--- config.mk ---
export PLATFORM = asap7
export DESIGN_NAME = dds_freq_meter
export DESIGN_NICKNAME = d
export VERILOG_FILES = /design/src/rtl/dds_freq_meter.sv
export SDC_FILE = /design/constraint.sdc
export NUM_CORES = 1
export LEC_CHECK = 0
export ABC_AREA = 0
export BUFFER_PORTS_ARGS = -buffer_cell BUFx2_ASAP7_75t_R
export CELL_PAD_IN_SITES_DETAIL_PLACEMENT = 1
export CELL_PAD_IN_SITES_GLOBAL_PLACEMENT = 2
export CORE_MARGIN = 3
export CORE_UTILIZATION = 37
export CORNER = TC
export CTS_CLUSTER_DIAMETER = 10
export DETAILED_ROUTE_END_ITERATION = 8
export GPL_TIMING_DRIVEN = 0
export HOLD_SLACK_MARGIN = 6.0
export PLACE_DENSITY = 0.78
export REMOVE_ABC_BUFFERS = 1
export SLEW_MARGIN = 20
export SYNTH_ARGS = -nofsm -noshare
export SYNTH_HDL_FRONTEND = slang
export SYNTH_SLANG_ARGS = --single-unit
export TNS_END_PERCENT = 5
--- constraint.sdc ---
# times in ps, capacitances in fF
create_clock -name CLOCK_50 -period 350 [get_ports CLOCK_50]
set_input_delay 35 -clock CLOCK_50 [delete_from_list [all_inputs] [get_ports CLOCK_50]]
set_output_delay 35 -clock CLOCK_50 [all_outputs]
set_load 0.5 [all_outputs]
--- src/rtl/dds_freq_meter.sv ---
// Frequency meter: counts input rising edges over a 2^GATE_LOG2-cycle gate and returns the
// matching DDS tuning word. Define FREQ_METER_CONT_EN for free-running continuous measurement.
module dds_freq_meter #(
   parameter int ACC_W     = 28,
   parameter int GATE_LOG2 = 22
) (
   input  logic             CLOCK_50,
   input  logic             reset,
   input  logic             sig_in,
   input  logic             start,
   output logic             busy,
   output logic [ACC_W-1:0] m_out,
   output logic             m_valid,
   input  logic             m_ack,
   output logic             no_signal
);

   localparam int SHIFT = ACC_W - GATE_LOG2;

   typedef enum logic [1:0] {IDLE, GATE, DONE} state_t;

   state_t               state, state_next;
   logic                 s1, s2, s3;
   logic                 rise;
   logic [GATE_LOG2-1:0] edge_cnt, gate_cnt;
   logic [GATE_LOG2-1:0] edges_next;
   logic                 gate_last;
   logic                 clear, finish, release_result;

   assign rise       = s2 & ~s3;
   assign gate_last  = (gate_cnt == '1);
   // Includes a rise on the final gate cycle so no edge straddles two windows.
   assign edges_next = edge_cnt + GATE_LOG2'(rise);
   assign busy       = (state == GATE);

   always_ff @(posedge CLOCK_50 or negedge reset) begin
      if (!reset) begin
         s1 <= 1'b0;
         s2 <= 1'b0;
         s3 <= 1'b0;
      end else begin
         s1 <= sig_in;
         s2 <= s1;
         s3 <= s2;
      end
   end

   always_ff @(posedge CLOCK_50 or negedge reset) begin
      if (!reset) state <= IDLE;
      else        state <= state_next;
   end

   always_comb begin
      state_next     = state;
      clear          = 1'b0;
      finish         = 1'b0;
      release_result = 1'b0;
      case (state)
         IDLE: begin
`ifdef FREQ_METER_CONT_EN
            state_next = GATE;
            clear      = 1'b1;
`else
            if (start) begin
               state_next = GATE;
               clear      = 1'b1;
            end
`endif
         end
         GATE: begin
            if (gate_last) begin
               finish = 1'b1;
`ifdef FREQ_METER_CONT_EN
               state_next = GATE;
`else
               state_next = DONE;
`endif
            end
         end
         DONE: begin
            if (start) begin
               state_next     = GATE;
               clear          = 1'b1;
               release_result = 1'b1;
            end else if (m_ack) begin
               state_next     = IDLE;
               release_result = 1'b1;
            end
         end
         default: state_next = IDLE;
      endcase
   end

   always_ff @(posedge CLOCK_50 or negedge reset) begin
      if (!reset) begin
         edge_cnt <= '0;
         gate_cnt <= '0;
      end else if (clear) begin
         edge_cnt <= '0;
         gate_cnt <= '0;
      end else if (state == GATE) begin
         gate_cnt <= gate_cnt + GATE_LOG2'(1);
         edge_cnt <= finish ? '0 : edges_next;
      end
   end

   always_ff @(posedge CLOCK_50 or negedge reset) begin
      if (!reset) begin
         m_out     <= '0;
         no_signal <= 1'b0;
         m_valid   <= 1'b0;
      end else begin
         if (finish) begin
            m_out     <= ACC_W'(edges_next) << SHIFT;
            no_signal <= (edges_next == '0);
         end
`ifdef FREQ_METER_CONT_EN
         m_valid <= finish;
`else
         if (finish)              m_valid <= 1'b1;
         else if (release_result) m_valid <= 1'b0;
`endif
      end
   end

endmodule

==> results.md, run 1 <==
- R2R depth: 8
- Fmax: 2700 MHz
- PD cells: 7230 nW/um^2
- Fin crit period: 370 ps
- Final Worst Setup Slack: -20.5 ps
- Largest family of logic cells by synthesized area: simple AND/OR/NAND/NOR gates
- Clock Latency Late Sink: 65 ps
- CP Capture Point: no_signal
- DRC errors left: 0
- Routed WL: 1330 um
- Die Ht: 18.7 um
- Root Buffer: BUFx4
- DR iter-0 viols: 52
- WP data required: 396 ps
- Mapped Area: 59.4 sq um
- M2 Wirelength: 543 um
- M4 usage: 1.18%
- RR Endpoint: no_signal
- Worst setup path startpoint: edge_cnt[3]
- Peak supply drop: 2.02 mV
- Via count: 4222
- RR Startpoint: edge_cnt[3]
- Vias in the first global route: 4103
- Synth Flop Type: DFFASRHQNx1
- Worst-margin pin slew: 124 ps
- Synth Register Bits: 73
- Clock transition at path regs: 25 ps
- Final Non-Filler Cells: 654
- GP Congestion: 0.518
- Crit-path max FO: 4
- Synth area leader: DFFASRHQNx1
- Syn_area_per_cell: 0.140 sq um
- DRT Pass-1 Iters: 4
- Post-synthesis compound-gate area fraction: 15.8%
- Core area: 157 sq um
- Cells after DPL: 598
- Run status: complete, but fails checks
- CTS tree: built
- Post-synth ARST share: 100%
- Pleak: 58.6 nW
- GRT Max-Usage Layer: M2
- Worst reg2reg setup slack: -20 ps
- Port bufs: 29
- Total gr overflow: 0
- CTS Sinks: 73
- Simple-Gate Fraction of Synth Area: 22.9%
- Sequential share of the synthesized area: 46.6%
- Final setup vio count: 10
- Fin. max-slew vios: 0
- Rel. slew slack: 61.1%
- M3 Use GR: 10.0%
- Layout cell share with drive strength beyond 1: 31.1%
- Max_cap viols: 0
- Total GRT Usage: 4.75%
- Final Cycle Share: 106%
- Die area: 349 sq um
- Hold WC Path Type: primary input to flip-flop
- Crit path launch type: flip-flop
- Dpl ws: -173 ps
- Unique masters post-synth: 32
- Post-DP HPWL: 877 um
- Share of the synthesized area in the top cell type: 46.6%
- Final Hold Viols: 0
- Starting Density: 37.9%
- FP Rows: 46
- GR M2 Demand/Resource: 10.4%
- Fin nets: 562
- Largest net degree at the start of global routing: 36
- Vias/cell: 6.46
- M4 WL: 67 um
- Adder-cell share of the synthesized area: 0%
- WL/cell: 2.03 um
- First-pass GRT wire length: 2120 um
- RSZ-0062 raised after global routing: true
- ANT cells: 0
- Post-Syn Instances: 424
- Synthesis warning total: 1
- Worst setup EP type: flip-flop
- Htree depth: 3
- Xor/xnor share of the synthesized area: 7.01%
- Total power: 520 uW
- Main area contributors after synthesis: DFFASRHQNx1, AO21x1, XNOR2x2
- Die W: 18.7 um
- Area Overhead vs Synth: 21.0%
- Bufs on Longest Clock Path: 2
- Layout Utilization: 45.8%
- Setup Skew: 4.87 ps
- TritonCTS Buffers: 9
- Data arrival time of the worst path: 417 ps
- I/O pin total: 36
- M3 WL: 681 um
- Worst Path Class, Setup: flip-flop to flip-flop
- Failing checks: negative setup slack
- Antenna-violating nets left: 0
worst min path at each step:
stage | from | endpoint | slack, ps | cells after the start
global placement | sig_in | s1 | 40 | 1
global route | sig_in | s1 | 16 | 4
floorplan | reset | edge_cnt[0] | 14 | 0
CTS | start | gate_cnt[6] | 6 | 3
detailed placement | sig_in | s1 | 41 | 1
finish | sig_in | s1 | 21 | 4
synth_stat cells, types with 9 or more instances:
library cell and count:
AND3x1 16, OR2x2 9, INVx1 60, OA21x2 10, OR3x1 31, OR4x1 20, XNOR2x2 19, DFFASRHQNx1 73
AND2x2 26, OAI21x1 15, NOR2x1 16, AO21x1 42, NAND2x1 16, BUFx2 24
layout make-up:
class	instances	area (sq um)
fillers	1039	85.0
multi-input cells	264	27.7
flip-flops and latches	73	27.7
repair buffers	70	6.02
tie cells	79	3.46
inverters	60	2.77
well taps	92	2.68
clock buffers	10	1.12
clock inverters	6	0.496
cell families (layout without fill, tap and decap cells):
| kind of cell | Yosys count | count (layout) |
|---|---|---|
| XOR/XNOR | 26 | 26 |
| AO/OA/AOI/OAI | 90 | 90 |
| AND/OR/NAND/NOR | 147 | 148 |
| buffers and inverters | 86 | 146 |
| flip-flops | 73 | 73 |
| other | 2 | 79 |
through the flow:
stage	cell area [sq um]	hold WS [ps]	setup TNS [ps]
global route	71.9	15.6	-250
finish	71.9	20.6	-92.7
CTS	71.6	6.33	-128
floorplan	60.9	13.8	-1425
global placement	65.7	40.5	-4153
detailed placement	66.3	40.8	-4333
registers in the layout, indices dropped and copies added, names as in the netlist:
| register | cells |
|---|---|
| s2 | 1 |
| gate_cnt | 22 |
| state | 2 |
| m_out | 22 |
| no_signal | 1 |
| s3 | 1 |
| m_valid | 1 |
| edge_cnt | 22 |
| s1 | 1 |
placed cells by master, fill, tap and decap left out, types with 4 or more instances in the layout:
cell type    count
AND3x1          16
BUFx2           39
XNOR2x2         19
NAND2x1         13
NOR2x1          16
INVx3            5
OA21x2          10
AND2x2          24
OA211x2          4
INVx1           57
TIELOx1          6
OR5x1            6
OR4x1           19
OAI21x1         15
DFFASRHQNx1     73
XOR2x2           7
OR3x1           29
OR2x2            8
AO32x1           7
BUFx4            9
TIEHIx1         73
AO21x1          42
BUFx3           28
worst max-delay path, cell delays in order, from the launching register on:
cell and delay, ps:
DFFASRHQNx1 66, BUFx3 24, OR3x1 28, OR5x2 65
OR4x1 44, OR3x1 35, AO21x1 25, OR5x1 50
OAI22x1 16
power by group:
part	switching (mW)	internal, mW
clock	0.0966	0.0664
sequential	0.0192	0.179
combinational	0.0766	0.0821
metal layers:
metal	up-vias	part of all wire [%]
M5	0	2.4
M1	1615	-
M6	0	0
M7	-	0
M4	34	5.1
M2	2430	41
M3	143	51
timing repair:
action / CTS / global route
setup buffers: 27 / 1
endpoints found under the hold margin: 22 / 5
hold buffers: 9 / 2
setup endpoints to repair: 60 / 31
pin swaps: 15 / 7
cloned: 1 / 0
resized for setup: 20 / 3
(Power assumes the default switching activity.)
==> inputs of run 2 (changes only) <==
--- a/config.mk
+++ b/config.mk
@@ -18,6 +18,7 @@
 export HOLD_SLACK_MARGIN = 6.0
 export PLACE_DENSITY = 0.78
 export REMOVE_ABC_BUFFERS = 1
+export SETUP_SLACK_MARGIN = 40.0
 export SLEW_MARGIN = 20
 export SYNTH_ARGS = -nofsm -noshare
 export SYNTH_HDL_FRONTEND = slang
==> run 2 against run 1 <==
The flow still finishes with violations (negative setup slack). Clock skew up 0.093 ps. Setup slack got worse by 0.38 ps. Hold slack worse by 0.15 ps. Count of clock-buffer cells in the layout unchanged. Clock power about the same. Critical path type unchanged.
==> results.md, run 2 (synthesis results as in run 1) <==
- Run status: complete, but fails checks
- Failing checks: negative setup slack
- Fin nets: 567 (+0.89%)
- Worst Path Buf+Inv: 1 (unchanged)
- Fmax: 2700 MHz (-0.10%)
- Htree depth: 3 (unchanged)
- WL/cell: 2.03 um (about the same)
- Total gr overflow: 0 (unchanged)
- Crit-path max FO: 4 (unchanged)
- Via count: 4289 (+1.6%)
- Clock transition at path regs: 25 ps (about the same)
- Top delay family on crit path: simple AND/OR/NAND/NOR gates
- Worst setup EP type: flip-flop
- Layout cell share with drive strength beyond 1: 31.9% (+0.78 points)
- PD cells: 7100 nW/um^2 (-1.7%)
- GR M2 Demand/Resource: 10.4% (+0.040 points)
- Fin crit period: 371 ps (+0.382 ps)
- Total GRT Usage: 4.77% (+0.016 points)
- Setup Skew: 4.96 ps (+0.0928 ps)
- GRT Max-Usage Layer: M2
- CP peak stage delay: 66 ps (about the same)
- Data arrival time of the worst path: 417 ps (about the same)
- Layout Utilization: 46.4% (+0.55 points)
- DRT Pass-1 Iters: 4 (unchanged)
- Fin. max-slew vios: 0 (unchanged)
- Worst-margin pin slew: 127 ps (+2.35 ps)
- WP data required: 396 ps (about the same)
- GP Congestion: 0.518 (unchanged)
- Routed WL: 1340 um (+0.83%)
- Final setup vio count: 13 (+3)
- Most used cell, CP: OR3x1
- Die Ht: 18.7 um (unchanged)
- Post-DP HPWL: 877 um (unchanged)
- M3 Use GR: 10.0% (+0.034 points)
- Post-Route Setup TNS: -91.1 ps (+1.54 ps)
- Vias/cell: 6.51 (+0.82%)
- Max_cap viols: 0 (unchanged)
- RSZ-0062 raised after global routing: true
- Most frequent cells in the layout: DFFASRHQNx1, TIEHIx1, INVx1
- DR iter-0 viols: 68 (+31%)
- Crit path launch type: flip-flop
- Port bufs: 29 (unchanged)
- TritonCTS Buffers: 9 (unchanged)
- Slowest-stage cell, CP: DFFASRHQNx1
- Hold WS: 20.4 ps (-0.151 ps)
- Die area: 349 sq um (unchanged)
- Final Hold Viols: 0 (unchanged)
- Pleak: 61.1 nW (+4.3%)
- Die W: 18.7 um (unchanged)
- Final Cycle Share: 106% (+0.11 points)
- Root Buffer: BUFx4
- Crit path cell chain: BUFx3, OR3x1, OR5x2, OR4x1, OR3x1, AO21x1, OR5x1, OAI22x1
- Dpl ws: -173 ps (unchanged)
- Area Overhead vs Synth: 22.5%
- Vias in the first global route: 4139 (+0.88%)
- Largest net degree at the start of global routing: 36 (unchanged)
- Antenna-violating nets left: 0 (unchanged)
- Biggest regs: edge_cnt (22), gate_cnt (22), m_out (22)
- Hold WC Path Type: primary input to flip-flop
- I/O pin total: 36 (unchanged)
- Clock Latency Late Sink: 65 ps (about the same)
- Final Worst Setup Slack: -20.9 ps (-0.382 ps)
- First-pass GRT wire length: 2130 um (+0.42%)
- M4 usage: 1.18% (unchanged)
- Peak supply drop: 2.02 mV (+0.33%)
- CTS Sinks: 73 (unchanged)
- Bufs on Longest Clock Path: 2 (unchanged)
- Rel. slew slack: 60.4% (-0.74 points)
- FP Rows: 46 (unchanged)
- Worst Path Class, Setup: flip-flop to flip-flop
- ANT cells: 0 (unchanged)
- Starting Density: 37.9% (unchanged)
- Core area: 157 sq um (unchanged)
- CTS tree: built
- DRC errors left: 0 (unchanged)
- Filler instances: 1045 (+0.58%)
[run 2: changes by cell type in the layout (fill, tap and decap cells not counted)]
| cell | previous run | this run |
|---|---|---|
| BUFx3 | 28 | 31 |
| OR3x1 | 29 | 28 |
| OR3x2 | 2 | 3 |
| OR2x4 | 1 | 0 |
| OR2x6 | 1 | 2 |
| BUFx12f | 1 | 3 |
[run 2: per-layer routing]
metal	vias to the layer above	wire [um]
M1	1625	-
M2	2495	553
M3	137	690
M4	32	61
M5	0	31
M6	0	0
M7	-	0
[run 2: worst paths after layout]
path                                   from          end  slack [ps]  cells past startpoint
max in group asynchronous             reset  gate_cnt[7]         272                      6
worst min register to register           s1           s2          46                      1
min in group asynchronous             reset  edge_cnt[7]          24                      5
worst min-delay path                 sig_in           s1          20                      4
worst max register to register  edge_cnt[3]    no_signal         -21                      8
worst max-delay path            edge_cnt[3]    no_signal         -21                      8
[run 2: cell type report]
| type | instances | area (sq um) | area share, % |
|---|---|---|---|
| clock buffers | 10 | 1.12 | 1.54 |
| clock inverters | 6 | 0.496 | 0.681 |
| inverters | 60 | 2.77 | 3.81 |
| multi-input cells | 264 | 27.8 | 38.2 |
| flip-flops and latches | 73 | 27.7 | 38.0 |
| well taps | 92 | 2.68 | 3.69 |
| tie cells | 79 | 3.46 | 4.75 |
| repair buffers | 75 | 6.81 | 9.35 |
[run 2: through the flow]
step | area, sq um | power (mW) | std cells
after floorplan | 60.9 | 0.305 | 475
after global placement | 65.7 | 0.324 | 596
after detailed placement | 66.3 | 0.328 | 598
after CTS | 72.5 | 0.518 | 657
after global routing | 72.8 | 0.538 | 659
final | 72.8 | 0.517 | 659
[run 2: report_power, final]
part / leakage, nW / internal (mW) / total, mW / switching [mW]
combinational: 48.5 / 0.0798 / 0.156 / 0.0765
sequential: 10.7 / 0.179 / 0.198 / 0.0192
clock: 1.94 / 0.0664 / 0.163 / 0.0962
[run 2: worst min-delay path: stages]
cell	delay (ps)
BUFx2	15
BUFx2	17
BUFx2	17
BUFx2	17
[run 2: what timing repair did]
item                                    CTS  global route
pin swaps                                23            29
hold buffers                              9             2
cloned                                    1             0
gates resized for setup                  21             6
endpoints found under the hold margin    22             5
setup buffers                            33             0
endpoints found under the setup margin   69            58
==> inputs of run 3 (changes only) <==
--- a/config.mk
+++ b/config.mk
@@ -10,7 +10,7 @@
 export CELL_PAD_IN_SITES_DETAIL_PLACEMENT = 1
 export CELL_PAD_IN_SITES_GLOBAL_PLACEMENT = 2
 export CORE_MARGIN = 3
-export CORE_UTILIZATION = 37
+export CORE_UTILIZATION = 39
 export CORNER = TC
 export CTS_CLUSTER_DIAMETER = 10
 export DETAILED_ROUTE_END_ITERATION = 8
==> constraint.sdc (replaced) <==
# times in ps, capacitances in fF
create_clock -name CLOCK_50 -period 427 [get_ports CLOCK_50]
set_input_delay 42.7 -clock CLOCK_50 [delete_from_list [all_inputs] [get_ports CLOCK_50]]
set_output_delay 42.7 -clock CLOCK_50 [all_outputs]
set_load 0.5 [all_outputs]
==> run 3 against run 2 <==
The flow now finishes without violations. Clock power down 13%. Fmax down 3.5%. Global-route usage down 0.21 points. Count of clock-buffer cells in the layout up 4. Largest power group unchanged.
==> results.md, run 3 (synthesis results as in run 1) <==
- CTS tree: built
- Area Overhead vs Synth: 18.4%
- Worst setup EP type: flip-flop
- Clock Power Share: 33.7% (+2.3 points)
- Largest net degree at the start of global routing: 32 (-11%)
- Root Buffer: BUFx4
- Biggest regs: edge_cnt (22), gate_cnt (22), m_out (22)
- Peak supply drop: 1.89 mV (-6.4%)
- DRT Pass-1 Iters: 4 (unchanged)
- Fin nets: 546 (-3.7%)
- First-pass GRT wire length: 2020 um (-5.1%)
- Starting Density: 40.6% (+2.8 points)
- Vias in the first global route: 3929 (-5.1%)
- Top delay family on crit path: simple AND/OR/NAND/NOR gates
- Register area: 27.7 sq um (unchanged)
- GP Congestion: 0.527 (+1.7%)
- Fin crit period: 384 ps (+13.3 ps)
- Routed WL: 1300 um (-2.9%)
- Htree depth: 3 (unchanged)
- Crit-path max FO: 8 (+4)
- Setup Skew: 3.93 ps (-1.04 ps)
- Pleak: 55.7 nW (-8.8%)
- I/O pin total: 36 (unchanged)
- Layout cell share with drive strength beyond 1: 28.6% (-3.3 points)
- Net Sw Power: 145 uW (-24%)
- Total GRT Usage: 4.56% (-0.21 points)
- Bufs on Longest Clock Path: 2 (unchanged)
- Post-Route Setup TNS: 0 ps (+91.1 ps)
- Via count: 4230 (-1.4%)
- Rel. slew slack: 61.3% (+0.89 points)
- Antenna-violating nets left: 0 (unchanged)
- Final setup vio count: 0 (-13)
- Fin. max-slew vios: 0 (unchanged)
- Seq pwr share: 38.9% (+0.6 points)
- Die area: 337 sq um (-3.5%)
- Port bufs: 29 (unchanged)
- Hold WS: 9.03 ps (-11.4 ps)
- CP peak stage delay: 75 ps (+9 ps)
- Final Cycle Share: 90.0% (-16 points)
- Final Non-Filler Cells: 633 (-3.9%)
- TritonCTS Buffers: 9 (unchanged)
- Fmax: 2600 MHz (-3.5%)
- Crit path cell chain: INVx1, OR5x2, BUFx3, OR3x1, XNOR2x2, OR3x1, OR5x1, OAI22x1
- DRC errors left: 0 (unchanged)
- Switch share: 34.4% (-2.8 points)
- Clock Latency Late Sink: 63 ps (-2 ps)
- Max_cap viols: 0 (unchanged)
- Placed standard-cell area: 66.2 sq um (about the same)
- M4 WL: 64 um (+4.9%)
- WL/cell: 2.05 um (+1.1%)
- Cells after DPL: 594 (-0.67%)
- RSZ-0062 raised after global routing: true
- Vias/cell: 6.68 (+2.7%)
- Most frequent cells in the layout: DFFASRHQNx1, TIEHIx1, INVx1
- Most used cell, CP: OR3x1
- Core area: 146 sq um (-6.8%)
- PD cells: 6010 nW/um^2 (-15%)
- Int Pwr: 277 uW (-15%)
- Die W: 18.3 um (-1.8%)
- Final Hold Viols: 0 (unchanged)
- Run status: completed
- Slowest-stage cell, CP: OR5x2
- Data arrival time of the worst path: 429 ps (+12 ps)
- Worst reg2reg setup slack: 43 ps (+64 ps)
- ANT cells: 0 (unchanged)
- Worst Path Buf+Inv: 2 (+1)
- Multi-input gate area: 27.5 sq um (-0.89%)
- Worst-margin pin slew: 124 ps (-2.86 ps)
- CTS Sinks: 73 (unchanged)
- FP Rows: 44 (-4.3%)
- Hold WC Path Type: primary input to flip-flop
- Post-DP HPWL: 895 um (+2.1%)
- WP data required: 472 ps (+75 ps)
- Logic pwr share: 27.4% (-2.8 points)
- Clock transition at path regs: 23 ps (-3 ps)
- Filler instances: 989 (-5.4%)
- DR iter-0 viols: 106 (+56%)
- M3 WL: 649 um (-5.9%)
- Final instance area: 70.4 sq um (-3.3%)
- Die Ht: 18.3 um (-1.8%)
- Total gr overflow: 0 (unchanged)
- M2 Wirelength: 552 um (-0.18%)
- Worst Path Class, Setup: flip-flop to flip-flop
- Crit path launch type: flip-flop
-- run 3: changes by cell type in the layout (fill, tap and decap cells not counted), moves of 2 or more --
cell,before,now
BUFx10,1,3
BUFx12f,3,0
BUFx3,31,18
OR3x2,3,1
OR3x1,28,30
BUFx2,39,36
INVx3,5,1
-- run 3: final cells by class --
cell class | count | share of cell area (%)
Tie cell | 79 | 4.91
Clock buffer | 14 | 2.38
Inverter | 60 | 3.83
Sequential cell | 73 | 39.3
Tap cell | 88 | 3.65
Multi-Input combinational cell | 264 | 39.1
Timing Repair Buffer | 54 | 6.67
Clock inverter | 1 | 0.104
-- run 3: routing by layer --
| layer | share of wire (%) | GRT usage [%] |
|---|---|---|
| M7 | 0 | 0 |
| M6 | 0 | 0 |
| M5 | 2.3 | 1.42 |
| M4 | 4.9 | 1.12 |
| M3 | 50 | 9.11 |
| M2 | 43 | 10.4 |
-- run 3: power groups by stage --
stage          combinational [mW]  sequential [mW]  clock [mW]
2_1_floorplan              0.0777            0.172           0
3_3_place_gp               0.0902            0.175           0
3_5_place_dp               0.0931            0.176           0
4_1_cts                     0.109            0.166       0.144
5_1_grt                     0.123            0.166       0.151
6_report                    0.116            0.164       0.142
-- run 3: through the flow --
stage / util (%) / worst slack (ps) / power [mW]
floorplan: - / -20.1 / 0.250
global route: 48.1 / 33.6 / 0.439
detailed placement: 45.3 / -94.7 / 0.269
global placement: 44.8 / -88.2 / 0.265
finish: 48.1 / 42.9 / 0.423
CTS: 47.4 / 32.7 / 0.419
-- run 3: worst register-to-register path: stages (launching register included) --
cell         delay [ps]
DFFASRHQNx1          72
INVx1                24
OR5x2                75
BUFx3                31
OR3x1                36
XNOR2x2              32
OR3x1                30
OR5x1                49
OAI22x1              16
-- run 3: worst paths after layout --
kind / to / cells after the start / from
max in group asynchronous: state[1] / 5 / reset
min in group asynchronous: m_out[12] / 4 / reset
min reg2reg: s2 / 1 / s1
max: no_signal / 8 / s3
max reg2reg: no_signal / 8 / s3
min: state[1] / 3 / start
-- run 3: what timing repair did --
action                                  in CTS  in global routing
hold buffers                                 6                  0
setup buffers                                8                  9
gates cloned                                 0                  1
pin swaps                                    1                  2
endpoints found under the setup margin      51                  4
endpoints found under the hold margin       21                  0
gates resized for setup                     10                  4
